**config.mk**
```make
export PLATFORM = asap7
export DESIGN_NAME = program_sequencer
export DESIGN_NICKNAME = d
export VERILOG_FILES = /design/src/rtl/program_sequencer.sv
export SDC_FILE = /design/constraint.sdc
export NUM_CORES = 1
export LEC_CHECK = 0
export BUFFER_PORTS_ARGS = -buffer_cell BUFx2_ASAP7_75t_R
export CORE_MARGIN = 1.5
export CORE_UTILIZATION = 53
export CORNER = BC
export CTS_BUF_LIST = BUFx4_ASAP7_75t_R BUFx8_ASAP7_75t_R
export CTS_CLUSTER_DIAMETER = 25
export CTS_CLUSTER_SIZE = 16
export DETAILED_ROUTE_END_ITERATION = 8
export PLACE_DENSITY = 0.74
export SYNTH_ARGS = -nofsm -noshare
export SYNTH_HDL_FRONTEND = slang
export SYNTH_SLANG_ARGS = --single-unit
```
**constraint.sdc**
```tcl
# times in ps, capacitances in fF
create_clock -name clk -period 900 [get_ports clk]
set_input_delay 90 -clock clk [delete_from_list [all_inputs] [get_ports clk]]
set_output_delay 90 -clock clk [all_outputs]
set_load 2 [all_outputs]
```
**src/rtl/program_sequencer.sv**
```systemverilog
// Program address sequencer: sequential advance, jump, relative branch,
// and call/return through a small return-address stack with sticky
// overflow/underflow error flags.
module program_sequencer #(
  parameter int              AW         = 32,
  parameter int              STEP       = 4,
  parameter int              DEPTH      = 8,
  parameter logic [AW-1:0]   RESET_ADDR = '0
) (
  input  logic                         clk,
  input  logic                         reset,
  input  logic                         enable,
  input  logic [2:0]                   op,
  input  logic [AW-1:0]                jump_address,
  input  logic [AW-1:0]                branch_offset,
  input  logic                         taken,
  input  logic                         clear_err,
  output logic [AW-1:0]                current_addr,
  output logic [AW-1:0]                next_address,
  output logic [$clog2(DEPTH+1)-1:0]   stack_depth,
  output logic                         stack_overflow,
  output logic                         stack_underflow
);

  localparam int DW    = $clog2(DEPTH + 1);
  // Index width is at least one bit so a single-entry stack still has a
  // legal address; the array is sized to cover every index value.
  localparam int IW    = (DEPTH > 1) ? $clog2(DEPTH) : 1;
  localparam int SLOTS = 1 << IW;

  typedef enum logic [2:0] {
    OP_NEXT   = 3'd0,
    OP_JUMP   = 3'd1,
    OP_BRANCH = 3'd2,
    OP_CALL   = 3'd3,
    OP_RETURN = 3'd4
  } op_e;

  logic [AW-1:0]        addr_q, addr_d;
  logic [DW-1:0]        depth_q, depth_d;
  logic                 ovf_q, ovf_d;
  logic                 unf_q, unf_d;
  logic [AW-1:0]        stack_q [SLOTS];

  logic [AW-1:0]        step_addr;
  logic signed [AW-1:0] br_sum;
  logic [IW-1:0]        top_idx;
  logic [IW-1:0]        push_idx;
  logic                 push_req, pop_req;
  logic                 ovf_set, unf_set;
  logic                 push_en;

  // Decode the op into the next address and the stack/flag requests.
  always_comb begin
    step_addr    = addr_q + AW'(STEP);
    br_sum       = $signed(addr_q) + $signed(branch_offset);
    top_idx      = IW'(depth_q - DW'(1));
    push_idx     = IW'(depth_q);
    next_address = step_addr;
    push_req     = 1'b0;
    pop_req      = 1'b0;
    ovf_set      = 1'b0;
    unf_set      = 1'b0;
    case (op)
      OP_JUMP:   next_address = jump_address;
      OP_BRANCH: if (taken) next_address = $unsigned(br_sum);
      OP_CALL: begin
        next_address = jump_address;
        if (depth_q == DW'(DEPTH)) ovf_set  = 1'b1;
        else                       push_req = 1'b1;
      end
      OP_RETURN: begin
        // An empty stack is never read: fall through to the sequential address.
        if (depth_q != '0) begin
          next_address = stack_q[top_idx];
          pop_req      = 1'b1;
        end else begin
          unf_set = 1'b1;
        end
      end
      default: next_address = step_addr;
    endcase
  end

  // Next-state for address, stack depth and sticky flags (set wins over clear).
  always_comb begin
    addr_d  = addr_q;
    depth_d = depth_q;
    if (enable) begin
      addr_d = next_address;
      if (push_req)     depth_d = depth_q + DW'(1);
      else if (pop_req) depth_d = depth_q - DW'(1);
    end
    ovf_d   = (ovf_q & ~clear_err) | (enable & ovf_set);
    unf_d   = (unf_q & ~clear_err) | (enable & unf_set);
    push_en = enable & push_req & ~reset;
  end

  // Control state registers with synchronous reset.
  always_ff @(posedge clk) begin
    if (reset) begin
      addr_q  <= RESET_ADDR;
      depth_q <= '0;
      ovf_q   <= 1'b0;
      unf_q   <= 1'b0;
    end else begin
      addr_q  <= addr_d;
      depth_q <= depth_d;
      ovf_q   <= ovf_d;
      unf_q   <= unf_d;
    end
  end

  // Return-address storage; validity is tracked solely by depth_q.
  always_ff @(posedge clk) begin
    if (push_en) stack_q[push_idx] <= step_addr;
  end

  assign current_addr    = addr_q;
  assign stack_depth     = depth_q;
  assign stack_overflow  = ovf_q;
  assign stack_underflow = unf_q;

endmodule

```
==> results.md <==
- Max Cap Viol: 0
- Synthesis Warnings: 1
- Clock Tree Root: BUFx8
- Row Count: 79
- Min cycle time layout: 588 ps
- CTS tree: built
- Total number of vias: 18315
- Mapped Cells: 1999
- Crit Path Category: flip-flop to output pin
- DRC Markers: 0
- Most frequent cells in the layout: 293 x DFFHQNx1, 255 x AO21x1, 214 x NAND2x1
- Design Area, Final: 256 sq um
- Area Growth Syn to Fin: 4.41%
- CP required: 810 ps
- GR Layer Usage M2: 28.3%
- Clock Latency Late Sink: 66 ps
- Drt total wl: 6.01 mm
- Status: finished, final reports clean
- Cts hold-fix bufs: 0
- Gr usage total: 11.6%
- Commonest register cell after synthesis: DFFHQNx1
- Register area: 85.8 sq um
- Largest net degree at the start of global routing: 133
- Synthesized flop and latch total: 294
- Crit share post-route: 65.4%
- Clock sinks: 294
- Cell Area, Synth: 245 sq um
- Relative slew slack: 15.0%
- Max Root-Sink Buffers: 3
- DRT antenna net count: 0
- Share of layout cells above drive strength 1: 36.3%
- Syn_nets: 2072
- Final Power: 1.15 mW
- Worst-path cell chain: AND3x1, AOI21x1, AOI211x1, AO221x1, INVx1, NAND2x1, OR2x2, BUFx2
- Setup_tns: 0 ps
- Fin. Hold Viols: 0
- RePlAce Congestion: 0.588
- Worst slew pin tran: 272 ps
- CORE AREA: 457 sq um
- Global route overflow: 0
- Leading cell type in the layout, fill and taps excluded: DFFHQNx1
- Slew Limit Fails: 0
- Post-CTS sizing: 0
- Post-synthesis average cell area: 0.122 sq um
- Final setup fails: 0
- Die height: 24.5 um
- First-pass GRT wire length: 8.91 mm
- Register area share after synthesis: 35.0%
- Num CTS Buffers: 22
- Synth async-reset ratio: 0%
- Number of global-route vias before repair: 16173
- Worst Hold Class: input pin to flip-flop
- Port bufs: 141
- # H-tree levels: 1
- Ant. Diodes: 0
- Initial cell density of the core: 53.6%
- Die area: 600 sq um
- Max Clock Freq: 1700 MHz
- Post-CTS setup buffers: 0
- Worst Skew: 6.58 ps
- CP Capture Type: output pin
- Reg clk slew, reported paths: 18 ps
- CP max stage cell: AOI211x1
- Worst Path Arrival: 498 ps
- M4 Use GR: 3.64%
- DRT iter0 DRCs: 359
- Largest stage delay, worst path: 129 ps
- Final #Nets: 2108
- PwrDens: 4480 mW/mm^2
- RSZ-0062 raised after global routing: false
- Maximum vdd ir drop: 2.04 mV
- Hold slack: 39.0 ps
- Detailed-route vias per instance: 8.32
- Area after DPL: 251 sq um
- Distinct cells, synth: 37
- Initial DRT Pass Iterations: 4
- Leakage power: 180 nW
- IO Pins: 142
- Layout filler cell count: 2385
- Routed wire per std cell: 2.73 um
- Die X-Extent: 24.5 um
- Multi-input gate area: 141 sq um
- M3 Usage GRT: 23.0%
- HPWL after DPL: 3.98 mm
- CP Launch Type: flip-flop
- Busiest grt layer: M2
- CP Max Fanout: 54
state kept, by name, summed over array words and instances, names as in the netlist:
signal and cells:
stack_q 256, current_addr 32, stack_depth 4, stack_overflow 1, stack_underflow 1
kinds of logic after synthesis:
kind of cell	after synthesis	synth area share, %
xor gates and xnor gates	73	4.78
AOI/OAI and AO/OA	621	27.3
buffers and inverters	316	7.31
and+or+nand+nor	679	24.7
DFF	294	35.0
adders and majority gates	16	0.887
critical path, delay by kind of cell (launching register included):
family,cells,cell delay (ps)
and+or+nand+nor,3,84
DFF,1,96
AOI/OAI and AO/OA,3,221
buffers and inverters,2,22
power by group:
part           internal, mW  total (mW)  switching [mW]
Clock                 0.138       0.300           0.162
Combinational         0.140       0.270           0.129
Sequential            0.545       0.575          0.0305
per-layer routing:
| layer | wire length [um] | vias to the layer above | part of all wire (%) |
|---|---|---|---|
| M7 | 0 | - | 0 |
| M6 | 9 | 0 | 0.15 |
| M5 | 126 | 2 | 2.1 |
| M4 | 875 | 122 | 15 |
| M3 | 2790 | 1304 | 46 |
| M2 | 2210 | 10009 | 37 |
| M1 | - | 6878 | - |
area by class of cell:
cell class              count  share of cell area [%]
well taps                 158                    1.80
repair buffers            149                    4.39
clock buffers              31                    1.89
clock inverters             1                  0.0570
inverters                 179                    3.06
multi-input cells        1389                    55.3
flip-flops and latches    294                    33.5
final timing paths:
| kind | from | endpoint | slack (ps) | depth (start not counted) |
|---|---|---|---|---|
| setup / recovery | stack_depth[1] | next_address[23] | 312 | 8 |
| hold reg to reg | stack_q[5][6] | stack_q[5][6] | 45 | 2 |
| setup reg to reg | stack_depth[1] | current_addr[25] | 453 | 6 |
| hold / removal | reset | current_addr[25] | 39 | 2 |
cell usage after synthesis, types with 15 or more instances:
cell type,number,area [sq um]
DFFHQNx1,294,85.7
AO21x1,255,22.3
NAND2x1,214,18.7
INVx1,179,7.83
AND2x2,165,14.4
OA211x2,154,18.0
BUFx2,135,9.84
NOR2x1,113,9.89
OA21x2,95,9.70
OR3x1,83,7.26
XNOR2x2,60,9.62
AND3x1,41,3.59
OR2x2,33,2.89
AO32x1,30,3.50
AO221x1,22,3.21
AOI21x1,16,1.87
MAJx2,15,1.97
OAI21x1,15,1.75
stage by stage:
| stage | util (%) | setup WS (ps) | instances |
|---|---|---|---|
| finish | 55.9 | 312 | 2201 |
| global placement | 54.8 | 323 | 2168 |
| detailed placement | 54.8 | 386 | 2169 |
| CTS | 55.9 | 314 | 2201 |
| floorplan | - | 480 | 1999 |
| global route | 55.9 | 296 | 2201 |
Power figures use the tool's default switching activity.
